<file path="src/rtl/ldpc_dvb_dec_iter_ctrl.sv">
// DVB LDPC decoder iteration controller: launches iterations, restarts the
// decfail counter, decides stop. Early stop: LDPC_DVB_DEC_ITER_CTRL_EARLY_STOP_EN.
module ldpc_dvb_dec_iter_ctrl #(
  parameter int pITER_W   = 8,
  parameter int pMIN_ITER = 1,
  parameter int pCNT_DLY  = 8
) (
  input  logic               iclk,
  input  logic               ireset,
  input  logic               iclkena,
  input  logic               istart,
  input  logic [pITER_W-1:0] iNiter,
  output logic               ordy,
  output logic               odec_start,
  output logic               odec_load_iter,
  input  logic               idec_done,
  output logic               ocnt_start,
  output logic               ocnt_load_iter,
  input  logic               icnt_decfail,
  output logic               odone,
  output logic               odecfail,
  output logic [pITER_W-1:0] oused_iter
);

  localparam int DLY_W = (pCNT_DLY > 1) ? $clog2(pCNT_DLY) : 1;

  localparam logic [DLY_W-1:0] DLY_LOAD = DLY_W'(pCNT_DLY - 1);
  localparam logic [pITER_W:0] MIN_ITER = (pITER_W + 1)'(pMIN_ITER);

  localparam logic [2:0] IDLE  = 3'd0;
  localparam logic [2:0] START = 3'd1;
  localparam logic [2:0] RUN   = 3'd2;
  localparam logic [2:0] CHECK = 3'd3;
  localparam logic [2:0] DONE  = 3'd4;

  logic [2:0]         state;
  logic [pITER_W-1:0] niter;
  logic [pITER_W-1:0] k;
  logic [DLY_W-1:0]   dly;
  logic [pITER_W:0]   k1;
  logic               first;
  logic               last;
  logic               stop_early;

  // k1 carries one extra bit so the limit compare never sees a wrap
  assign k1    = {1'b0, k} + (pITER_W + 1)'(1);
  assign last  = (k1 == {1'b0, niter});
  assign first = (k == '0);

`ifdef LDPC_DVB_DEC_ITER_CTRL_EARLY_STOP_EN
  assign stop_early = !icnt_decfail && (k1 >= MIN_ITER);
`else
  assign stop_early = 1'b0;
`endif

  // Pulses decode straight from state, so a frozen clock holds them
  assign ordy           = (state == IDLE);
  assign odec_start     = (state == START);
  assign ocnt_start     = (state == START);
  assign ocnt_load_iter = (state == START) && first;
  assign odone          = (state == DONE);
  assign odec_load_iter = first &&
    ((state == START) || (state == RUN) || (state == CHECK));

  always_ff @(posedge iclk or posedge ireset) begin
    if (ireset) begin
      state      <= IDLE;
      niter      <= '0;
      k          <= '0;
      dly        <= '0;
      odecfail   <= 1'b0;
      oused_iter <= '0;
    end else if (iclkena) begin
      unique case (state)
        IDLE: begin
          if (istart) begin
            niter <= (iNiter == '0) ? pITER_W'(1) : iNiter;
            k     <= '0;
            state <= START;
          end
        end
        START: state <= RUN;
        RUN: begin
          if (idec_done) begin
            dly   <= DLY_LOAD;
            state <= CHECK;
          end
        end
        CHECK: begin
          if (dly != '0) begin
            dly <= dly - 1'b1;
          end else if (stop_early) begin
            odecfail   <= 1'b0;
            oused_iter <= k1[pITER_W-1:0];
            state      <= DONE;
          end else if (last) begin
            odecfail   <= icnt_decfail;
            oused_iter <= k1[pITER_W-1:0];
            state      <= DONE;
          end else begin
            k     <= k1[pITER_W-1:0];
            state <= START;
          end
        end
        DONE:    state <= IDLE;
        default: state <= IDLE;
      endcase
    end
  end

endmodule
</file>
<file path="config.mk">
export PLATFORM = ihp-sg13g2
export DESIGN_NAME = ldpc_dvb_dec_iter_ctrl
export DESIGN_NICKNAME = d
export VERILOG_FILES = /design/src/rtl/ldpc_dvb_dec_iter_ctrl.sv
export SDC_FILE = /design/constraint.sdc
export NUM_CORES = 1
export LEC_CHECK = 0
export BUFFER_PORTS_ARGS = -buffer_cell sg13g2_buf_4
export CAP_MARGIN = 30
export CORE_MARGIN = 20
export CORE_UTILIZATION = 55
export CTS_CLUSTER_SIZE = 7
export DETAILED_ROUTE_END_ITERATION = 10
export PLACE_DENSITY = 0.85
export SLEW_MARGIN = 5
export SYNTH_ARGS = -nofsm -noshare
export SYNTH_HDL_FRONTEND = slang
export SYNTH_SLANG_ARGS = --single-unit
export TNS_END_PERCENT = 30
</file>
<file path="constraint.sdc">
create_clock -name iclk -period 1.6 [get_ports iclk]
set_input_delay 0.32 -clock iclk [delete_from_list [all_inputs] [get_ports iclk]]
set_output_delay 0.32 -clock iclk [all_outputs]
set_load 0.1 [all_outputs]
</file>
### Yosys cells after proc, flatten, opt, wreduce, memory -nomap -nowiden

Cells that the tools add are included.

| storage, ports and cells | value |
|---|---|
| register bits | 31 |
| input port bits | 14 |
| logic and storage cells | 47 |

| cells by class | value |
|---|---|
| add/sub/neg operators | 2 |
| equality and inequality tests | 10 |
| multiplexer cells | 13 |
| bitwise operators | 1 |
| reductions and logical operators | 15 |

Operators with widths:

| kind | number |
|---|---|
| two-way mux 8 bit | 4 |
| two-way mux 3 bit | 6 |
| logical NOT 8 bit | 2 |
| case mux 8 bit (2 select lines) | 1 |
| case mux 3 bit (4 select lines) | 1 |
| AND reduction 4 bit | 3 |
| adder 8 x 1 -> 9 bit, second input constant | 1 |
| == test 9 x 8 -> 1 bit | 1 |
| != test 2 bit, second input constant | 4 |
| == test 3 x 2 -> 1 bit, second input constant | 2 |
| case mux 3 bit (2 select lines) | 1 |
| AND reduction 5 bit | 1 |
| nonzero test 2 bit | 2 |
| == test 3 x 1 -> 1 bit, second input constant | 1 |
| == test 3 bit, second input constant | 1 |
| logical NOT 3 bit | 1 |
| AND reduction 3 bit | 1 |
| nonzero test 3 bit | 1 |
| subtractor 3 x 1 -> 3 bit, second input constant | 1 |
| logical AND 1 bit | 2 |
| logical OR 1 bit | 2 |
| != test 2 x 1 -> 1 bit, second input constant | 1 |
| inverter 1 bit | 1 |

### Logic depth before layout (Yosys ltp)

Gate-level depths: netlist of run 1.

| logic depth | value |
|---|---|
| depth in word-level cells | 5 |
| gate-level depth with buffers | 9 |
| mapped depth without buffers | 6 |

### Worst setup path after synthesis of run 1

OpenSTA, ideal clock, no wires.

| timing | value |
|---|---|
| kind | register to output |
| from | reg state[0] |
| to | out odec_start |
| data arrival time | 1860 ps |
| data required time | 1280 ps |
| path slack | -580 ps |
| cell stages (with the launch flop) | 5 |
| cell sequence | dfrbpq_1 -> buf_1 -> inv_1 -> nor3_1 -> buf_1 |

| on the way | value |
|---|---|
| cells in the longest elaborated chain, start to end | 1 |

Ends and longest elaborated chain:

| element | RTL line | text |
|---|---|---|
| start: declaration | 36 | `logic [2:0] state;` |
| start signal: assignment | 67 | `state <= IDLE;` |
| start signal: assignment | 79 | `state <= START;` |
| start signal: assignment | 82 | `START: state <= RUN;` |
| == test 3 x 1 -> 1 bit | -- |  |
| end: declaration | 14 | `output logic odec_start,` |

No other way between the ends.

### Final worst setup path of run 1

| timing | value |
|---|---|
| from | reg k[7] |
| to | out ocnt_load_iter |

| on the way | value |
|---|---|
| cells in the longest elaborated chain, start to end | 2 |

Ends and longest elaborated chain:

| element | RTL line | text |
|---|---|---|
| start: declaration | 38 | `logic [pITER_W-1:0] k;` |
| start signal: assignment | 101 | `k <= k1[pITER_W-1:0];` |
| logical NOT 8 bit | 48 | `assign first = (k == '0);` |
| logical AND 1 bit | 60 | `assign ocnt_load_iter = (state == START) && first;` |
| end: declaration | 18 | `output logic ocnt_load_iter,` |

No other way between the ends.

==> results of run 1 <==
[how the worst max path moves through the flow]
stage | start | end | slack [ns]
after floorplan | k[6] | ocnt_load_iter | -0.49
after global placement | k[2] | k[0] | 0.15
after detailed placement | k[2] | k[0] | 0.11
after CTS | k[7] | ocnt_load_iter | 0.06
after global routing | k[7] | ocnt_load_iter | -0.0002
final | k[7] | ocnt_load_iter | 0.08
[logic make-up after synthesis]
logic type	count (synthesis)
simple gates	85
compound gates	38
flops	31
buf+inv	28
mux	17
xor+xnor	11
[synthesized netlist by cell type, types with 4 or more instances]
library cell	n	area, µm²
dfrbpq_1	31	1520
o21ai_1	24	218
mux2_1	17	308
nor3_1	16	145
inv_1	15	81.6
nand2_1	14	102
nor2b_1	10	90.7
nor2_1	9	65.3
nor4_1	9	98.0
xnor2_1	9	131
buf_1	7	50.8
or2_1	7	63.5
a21oi_1	6	54.4
a221oi_1	4	58.1
and2_1	4	36.3
nand4_1	4	43.5
[per-layer routing]
metal / vias up / share of wire [%] / routed length, µm / global-route usage (%)
Metal5: - / 0.60 / 36 / 0
Metal4: 6 / 4.6 / 276 / 0
Metal3: 59 / 44 / 2650 / 9.69
Metal2: 679 / 50 / 3000 / 16.6
Metal1: 860 / - / - / -
[stage by stage]
| stage | area (µm²) | power, mW | util, % | instances | setup slack, ns |
|---|---|---|---|---|---|
| final | 4020 | 2.90 | 68.0 | 259 | 0.0835 |
| after global routing | 4020 | 3.06 | 68.0 | 259 | -0.000153 |
| after CTS | 3990 | 2.90 | 67.5 | 259 | 0.0632 |
| after detailed placement | 3860 | 2.49 | 65.2 | 249 | 0.108 |
| after global placement | 3860 | 2.46 | 65.2 | 249 | 0.146 |
| after floorplan | 3410 | 2.30 | - | 210 | -0.489 |
[power groups by stage]
stage | clock [mW] | combinational [mW] | sequential [mW]
6_report | 0.392 | 0.930 | 1.58
5_1_grt | 0.440 | 1.02 | 1.60
4_1_cts | 0.405 | 0.918 | 1.58
3_5_place_dp | 0 | 0.906 | 1.58
3_3_place_gp | 0 | 0.882 | 1.58
2_1_floorplan | 0 | 0.786 | 1.51
[critical path: stages (launching register included)]
cell      delay, ns
dfrbpq_1       0.22
buf_2          0.13
nor4_1         0.15
nand2_1        0.16
nor4_2         0.12
buf_4          0.20
[state kept, by name, summed over array words and instances, names as in the netlist]
| register | count |
|---|---|
| dly | 3 |
| k | 8 |
| niter | 8 |
| odecfail | 1 |
| oused_iter | 8 |
| state | 3 |
[layout make-up]
type                            instances  area, µm²
Timing Repair Buffer                   52        617
Sequential cell                        31       1520
Clock buffer                            9        131
Clock inverter                          1       5.44
Multi-Input combinational cell        151       1670
Inverter                               15       81.6
Fill cell                             292       1890
[cell usage in the layout, fill, tap and decap left out, types with 6 or more instances in the layout]
| master | instances |
|---|---|
| xnor2_1 | 9 |
| nor2_1 | 9 |
| nor4_1 | 8 |
| nor3_1 | 13 |
| dfrbpq_1 | 31 |
| buf_4 | 39 |
| buf_1 | 18 |
| o21ai_1 | 24 |
| nand2_1 | 14 |
| a21oi_1 | 6 |
| mux2_1 | 17 |
| nor2b_1 | 10 |
| or2_1 | 7 |
| inv_1 | 16 |
[timing repair]
action | CTS | global route
resized for setup | 0 | 5
endpoints found under the setup margin | 0 | 5
setup buffers | 0 | 0
==> impl_metrics.tcl, run 1 <==
set metrics [dict create \
    combPwrFrac_pct 32.1 \
    synthSimpleGateAreaFrac_pct 23.3 \
    r2r_slack_ns 0.13 \
    ys_seq_area_share_pct 44.7 \
    synth_mux_area_share_pct 9.08 \
    fmax_ghz 0.659 \
    die-area_um2 14100 \
    synthXorXnorAreaFrac_pct 4.70 \
    r2r-start "k[2]" \
    clk_pin_slew_ns 0.03 \
    hold_depth 2 \
    ys_warn_count 1 \
    internal-power_mw 2.00 \
    ir_worst_vdd_mv 4.67 \
    drv_slew 0 \
    cts_hold_buf 0 \
    p_seq_share_pct 54.4 \
    tightest_slew_ns 0.289 \
    min-delay-start "iclkena" \
    syn_area_um2 3400 \
    via_count 1604 \
    grt_max_degree 9 \
    outcome "finished, final reports clean" \
    area_delta_synth_final_pct 18.5 \
    synthFlopType "dfrbpq_1" \
    synth_cell_type_count 30 \
    tapCellCount 0 \
    drive_above_1_share_pct 19.3 \
    ys_ff_latch 31 \
    worstSetupStartpointType "register" \
    portBuffers 28 \
    cts_max_level 3 \
    drt-vias-per-instance 6.19 \
    worstSetupEndpointType "output pin" \
    num_rows 20 \
    clkPwrFrac_pct 13.5 \
    routed_wl_mm 5.96 \
    fp.dieW_um 119 \
    cts_buffers 9 \
    reg2reg_depth 7 \
    drv_fanout 0 \
    post-route-period-util_pct 94.8 \
    whs_ns 0.283 \
    root_buffer "buf_4" \
    cts_sinks 31 \
    drv_cap 0 \
    power.switching_mw 0.898 \
    period_minus_slack_ns 1.52 \
    io_pins 29 \
    power_density_nw_per_um2 720 \
    dr.first_iter.drc_count 95 \
    synth_compound_area_share_pct 11.1 \
    min_to "state[1]" \
    die_y_um 119 \
    cts_tree "done" \
    slew_headroom_pct 88.5 \
    dpl.hpwl_mm 4.62 \
    cp.arrival_ns 1.20 \
    grt_pass1_vias 1662 \
    grt.overflow.total 0 \
    setup_viol 0 \
    antenna_found_initial 0 \
    start_util_pct 57.4 \
    crit_type "register to output pin" \
    ant_nets 0 \
    n_antenna_cell 0 \
    syn_avg_cell_area_um2 16.2 \
    finalHoldViolCount 0 \
    worstReg2RegEnd "k[0]" \
    swShare_pct 31.0 \
    syn_inst 210 \
    core_um2 5910 \
    syn-num-nets 224 \
    required_ns 1.28 \
    final.setup.tns_ns 0 \
    grt_usage_pct 6.35 \
    drt-pass1-iter-count 4 \
    cp_max_fo 5 \
    finalWeightedCongestion 0.514 \
    hold_path_class "input port to register" \
    drc 0 \
    p_leak_nw 141 \
    finClkSkew_ns 0.00675 \
    worstSkewPairLatency_ns 0.22 \
    fin_nets 274 \
    clock_path_buffers 2 \
    synth_comb_area_leader "simple AND/OR/NAND/NOR gates" \
    detail_route.wl_per_cell_um 23.0 \
    grt_pass1_wl_mm 9.93 \
]
Note: power is estimated with default switching activity, not from simulation.
==> inputs of run 2 (changes only) <==
--- a/config.mk
+++ b/config.mk
@@ -11,7 +11,9 @@
 export CORE_UTILIZATION = 55
 export CTS_CLUSTER_SIZE = 7
 export DETAILED_ROUTE_END_ITERATION = 10
+export GPL_ROUTABILITY_DRIVEN = 0
 export PLACE_DENSITY = 0.85
+export RECOVER_POWER = 25
 export SLEW_MARGIN = 5
 export SYNTH_ARGS = -nofsm -noshare
 export SYNTH_HDL_FRONTEND = slang
==> constraint.sdc (replaced) <==
create_clock -name iclk -period 1.5 [get_ports iclk]
set_input_delay 0.3 -clock iclk [delete_from_list [all_inputs] [get_ports iclk]]
set_output_delay 0.3 -clock iclk [all_outputs]
set_load 0.1 [all_outputs]
==> run 2 against run 1 <==
  * Setup slack got worse by 0.012 ns
  * Wire length is 2.5% higher
  * Clock-buffer cell count did not move
  * Largest power group unchanged
==> impl_metrics.tcl, run 2 (same netlist as run 1, synthesis figures left out) <==
set metrics [dict create \
    outcome "finished, final reports clean" \
    cp_slowest_cell "dfrbpq_1" \
    reg2reg_depth 8 \
    area_delta_synth_final_pct 21.5 \
    cts_max_level 3 \
    drv_slew 0 \
    io_pins 29 \
    crit_type "register to output pin" \
    finalHoldViolCount 0 \
    cp.arrival_ns 1.13 \
    clkPwrFrac_pct 13.0 \
    worstSetupEndpointType "output pin" \
    power_density_nw_per_um2 766 \
    grt_pass1_vias 1642 \
    power.switching_mw 0.979 \
    n_antenna_cell 0 \
    clk_pin_slew_ns 0.04 \
    slew_headroom_pct 90.0 \
    ant_nets 0 \
    path_cells "buf_8 > nor4_2 > nand2_2 > nor4_2 > buf_8" \
    cts_tree "done" \
    routed_wl_mm 6.12 \
    r2r_slack_ns 0.09 \
    drt-vias-per-instance 6.25 \
    via_count 1649 \
    p_seq_share_pct 53.3 \
    dr.first_iter.drc_count 112 \
    p_leak_nw 138 \
    dpl.hpwl_mm 4.59 \
    crit_family "simple AND/OR/NAND/NOR gates" \
    drv_fanout 0 \
    fill_cells 284 \
    cts_buffers 9 \
    drc 0 \
    grt_pass1_wl_mm 9.63 \
    stdcell_area_um2 4130 \
    whs_ns 0.270 \
    cpPeakStageDelay_ns 0.23 \
    combPwrFrac_pct 33.7 \
    worstSkewPairLatency_ns 0.22 \
    hold_depth 2 \
    start_util_pct 57.4 \
    portBuffers 28 \
    grt_max_degree 9 \
    fp.dieW_um 119 \
    num_rows 20 \
    drt-pass1-iter-count 5 \
    worstSetupPathDepth 5 \
    grt.overflow.total 0 \
    power_mw 3.16 \
    drv_cap 0 \
    clock_path_buffers 2 \
    internal-power_mw 2.18 \
    swShare_pct 31.0 \
    die_y_um 119 \
    core_um2 5910 \
    cp_max_fo 5 \
    ir_worst_vdd_mv 6.03 \
    post_dp_cell_area_um2 3900 \
    tapCellCount 0 \
    fin_util_pct 69.8 \
    setup_ws_ns 0.0717 \
    cts_sinks 31 \
    finClkSkew_ns 0.00564 \
    top_regs "k x8, niter x8, oused_iter x8" \
    fmax_ghz 0.700 \
    fin_nets 279 \
    cp_num_buf_inv 2 \
    grt_usage_pct 6.21 \
    drive_above_1_share_pct 22.0 \
    period_minus_slack_ns 1.43 \
    post-route-period-util_pct 95.2 \
    worstSetupStartpointType "register" \
    final_common_cell "buf_4" \
    cts_hold_buf 0 \
    die-area_um2 14100 \
    antenna_found_initial 0 \
    setup_viol 0 \
    required_ns 1.20 \
    final_cell_mix "35 x buf_4, 28 x dfrbpq_1, 24 x o21ai_1, 22 x buf_1, 17 x mux2_1" \
    hold_path_class "input port to register" \
    root_buffer "buf_4" \
    detail_route.wl_per_cell_um 23.2 \
    dp_slack_ns 0.0280 \
    tightest_slew_ns 0.252 \
]
run 2: power groups by stage:
stage / combinational, mW / clock, mW / sequential (mW)
finish: 1.07 / 0.411 / 1.68
global route: 1.16 / 0.459 / 1.71
CTS: 1.02 / 0.423 / 1.66
detailed placement: 1.01 / 0 / 1.67
global placement: 0.981 / 0 / 1.66
floorplan: 0.840 / 0 / 1.62
run 2: final timing paths:
kind	start	to
max	k[7]	ocnt_load_iter
min	iNiter[3]	niter[3]
max reg2reg	k[0]	oused_iter[1]
min reg2reg	dly[2]	dly[2]
max in group asynchronous	ireset	k[7]
min in group asynchronous	ireset	odecfail
run 2: metal layers:
metal	part of all wire (%)	up-vias	global-route usage (%)	routed length [µm]
Metal1	-	871	-	-
Metal3	45	42	10.2	2770
Metal4	3.6	2	0	223
Metal5	0.065	-	0	4
Metal2	51	734	15.3	3120
run 2: final cells by class:
type                       instances  area, µm²  area share (%)
multi-input combinational        151       1700            41.2
sequential                        31       1520            36.9
timing repair buffer              57        682            16.5
clock buffer                       9        131            3.17
inverter                          15       81.6            1.98
clock inverter                     1       5.44           0.132
run 2: stage by stage:
stage          cells  setup TNS, ns
2_1_floorplan    210         -0.744
3_3_place_gp     252              0
3_5_place_dp     252              0
4_1_cts          262              0
5_1_grt          264        -0.0586
6_report         264              0
run 2: repair_timing:
action | in CTS | in global routing
setup endpoints to repair | 1 | 18
pin swaps | 0 | 6
gates resized for setup | 1 | 15
setup buffers | 0 | 2
==> inputs of run 3 (changes only) <==
--- a/config.mk
+++ b/config.mk
@@ -14,6 +14,7 @@
 export GPL_ROUTABILITY_DRIVEN = 0
 export PLACE_DENSITY = 0.85
 export RECOVER_POWER = 25
+export SETUP_SLACK_MARGIN = 0.15
 export SLEW_MARGIN = 5
 export SYNTH_ARGS = -nofsm -noshare
 export SYNTH_HDL_FRONTEND = slang
==> run 3 against run 2 <==
  * Largest cell class unchanged
  * Cell count up 2.7%
  * Wire length grew 2.6%
  * Register-to-register slack better by 0.03 ns
  * Setup slack improved by 0.049 ns
  * Clock power is 2% lower
  * Sequential power about the same
  * Combinational power is 10% higher
==> impl_metrics.tcl, run 3 (same netlist as run 1, synthesis figures left out) <==
set metrics [dict create \
    detail_route.wl_per_cell_um 23.1 \
    p_leak_nw 138 \
    routed_wl_mm 6.27 \
    n_antenna_cell 0 \
    dp.cells 249 \
    cts_tree "done" \
    setup_viol 0 \
    reg2reg_depth 7 \
    grt_pass1_vias 1633 \
    hold_depth 2 \
    finalNonFillerCells 271 \
    grt_usage_pct 6.55 \
    cpPeakStageDelay_ns 0.23 \
    start_util_pct 57.4 \
    drc 0 \
    drv_slew 0 \
    cp_max_fo 8 \
    worstReg2RegEnd "oused_iter[5]" \
    final.setup.tns_ns 0 \
    cts_hold_buf 0 \
    fill_cells 263 \
    clk_pin_slew_ns 0.04 \
    fmax_ghz 0.725 \
    period_minus_slack_ns 1.38 \
    die-area_um2 14100 \
    worstSetupPathDepth 7 \
    drv_cap 0 \
    post-route-period-util_pct 92.0 \
    area_delta_synth_final_pct 25.0 \
    finClkSkew_ns 0.00492 \
    outcome "finished, final reports clean" \
    rsz0062_at_grt "true" \
    clock_path_buffers 2 \
    finalHoldViolCount 0 \
    fp.dieW_um 119 \
    root_buffer "buf_4" \
    drive_above_1_share_pct 26.2 \
    final_common_cell "buf_4" \
    r2r_slack_ns 0.12 \
    crit_type "register to register" \
    portBuffers 28 \
    via_count 1671 \
    antenna_found_initial 0 \
    tightest_slew_ns 0.240 \
    routed-wl-metal4_um 401 \
    core_um2 5910 \
    dpl.hpwl_mm 4.66 \
    top_regs "k x8, niter x8, oused_iter x8" \
    final_cell_mix "35 x buf_4, 24 x o21ai_1, 23 x dfrbpq_1, 23 x buf_1, 17 x mux2_1" \
    grt_pass1_wl_mm 9.99 \
    min_to "state[1]" \
    cts_sinks 31 \
    fin_nets 286 \
    worstSetupStartpointType "register" \
    ant_nets 0 \
    cts_max_level 3 \
    required_ns 1.60 \
    drt-pass1-iter-count 4 \
    dr_wl_metal3_mm 2.67 \
    tapCellCount 0 \
    worstSkewPairLatency_ns 0.22 \
    crit_family "simple AND/OR/NAND/NOR gates" \
    grt_max_degree 9 \
    dr.first_iter.drc_count 145 \
    num_rows 20 \
    cp_num_buf_inv 1 \
    io_pins 29 \
    cp_slowest_cell "or3_1" \
    wl_metal2_mm 3.20 \
    hold_path_class "input port to register" \
    cts_buffers 9 \
    die_y_um 119 \
    worstSetupEndpointType "register" \
    path_cells "nand3_1 > a221oi_1 > a22oi_1 > or3_1 > nor2_2 > buf_8 > mux2_1" \
    r2r-start "k[1]" \
    drv_fanout 0 \
    ir_worst_vdd_mv 10.2 \
    min-delay-start "iclkena" \
    slew_headroom_pct 90.4 \
    grt.overflow.total 0 \
    cp.arrival_ns 1.48 \
    power_density_nw_per_um2 773 \
    drt-vias-per-instance 6.17 \
]
-- run 3: cell count changes in the layout (fill, tap and decap cells not counted), moves of 2 or more --
cell,previous run,this run
dfrbpq_1,28,23
buf_8,4,6
buf_2,4,8
dfrbpq_2,3,8
-- run 3: routing by layer --
layer | vias up | GRT usage (%) | share of wire (%)
Metal1 | 882 | - | -
Metal4 | 0 | 0 | 6.4
Metal5 | - | 0 | 0
Metal3 | 71 | 9.23 | 43
Metal2 | 718 | 18.2 | 51
-- run 3: power by group --
group | switching (mW) | internal (mW)
sequential | 0.209 | 1.49
combinational | 0.622 | 0.561
clock | 0.183 | 0.221
total | 1.01 | 2.27
-- run 3: how the worst max path moves through the flow --
stage,startpoint,end,slack [ns]
finish,k[1],oused_iter[5],0.12
floorplan,k[3],ocnt_load_iter,0.02
CTS,k[6],ocnt_load_iter,0.13
global route,k[0],k[0],0.04
detailed placement,k[3],k[0],0.04
global placement,k[3],k[0],0.05
-- run 3: cell type report --
| class | instances | area [µm²] | share of cell area, % |
|---|---|---|---|
| Clock buffer | 9 | 131 | 3.08 |
| Clock inverter | 1 | 5.44 | 0.128 |
| Timing Repair Buffer | 64 | 773 | 18.2 |
| Multi-Input combinational cell | 151 | 1720 | 40.6 |
| Sequential cell | 31 | 1530 | 36.1 |
| Inverter | 15 | 81.6 | 1.92 |
-- run 3: repair_timing --
item	4_1_cts	5_1_grt
pin swaps	6	9
setup buffers	10	2
endpoints found under the setup margin	18	24
resized for setup	23	5
-- run 3: per-stage QoR --
| stage | util, % | worst slack [ns] | hold slack, ns | cell area, µm² | total power, mW |
|---|---|---|---|---|---|
| 2_1_floorplan | - | 0.0158 | 0.278 | 3500 | 2.51 |
| 3_3_place_gp | 66.0 | 0.0537 | 0.289 | 3900 | 2.65 |
| 3_5_place_dp | 66.0 | 0.0424 | 0.296 | 3900 | 2.68 |
| 4_1_cts | 71.2 | 0.129 | 0.255 | 4210 | 3.24 |
| 5_1_grt | 71.8 | 0.0415 | 0.247 | 4250 | 3.46 |
| 6_report | 71.8 | 0.121 | 0.267 | 4250 | 3.28 |
-- run 3: worst reg2reg max path: stages, from the launching register on --
cell	delay, ns
dfrbpq_2	0.22
nand3_1	0.14
a221oi_1	0.19
a22oi_1	0.13
or3_1	0.23
nor2_2	0.10
buf_8	0.11
mux2_1	0.15
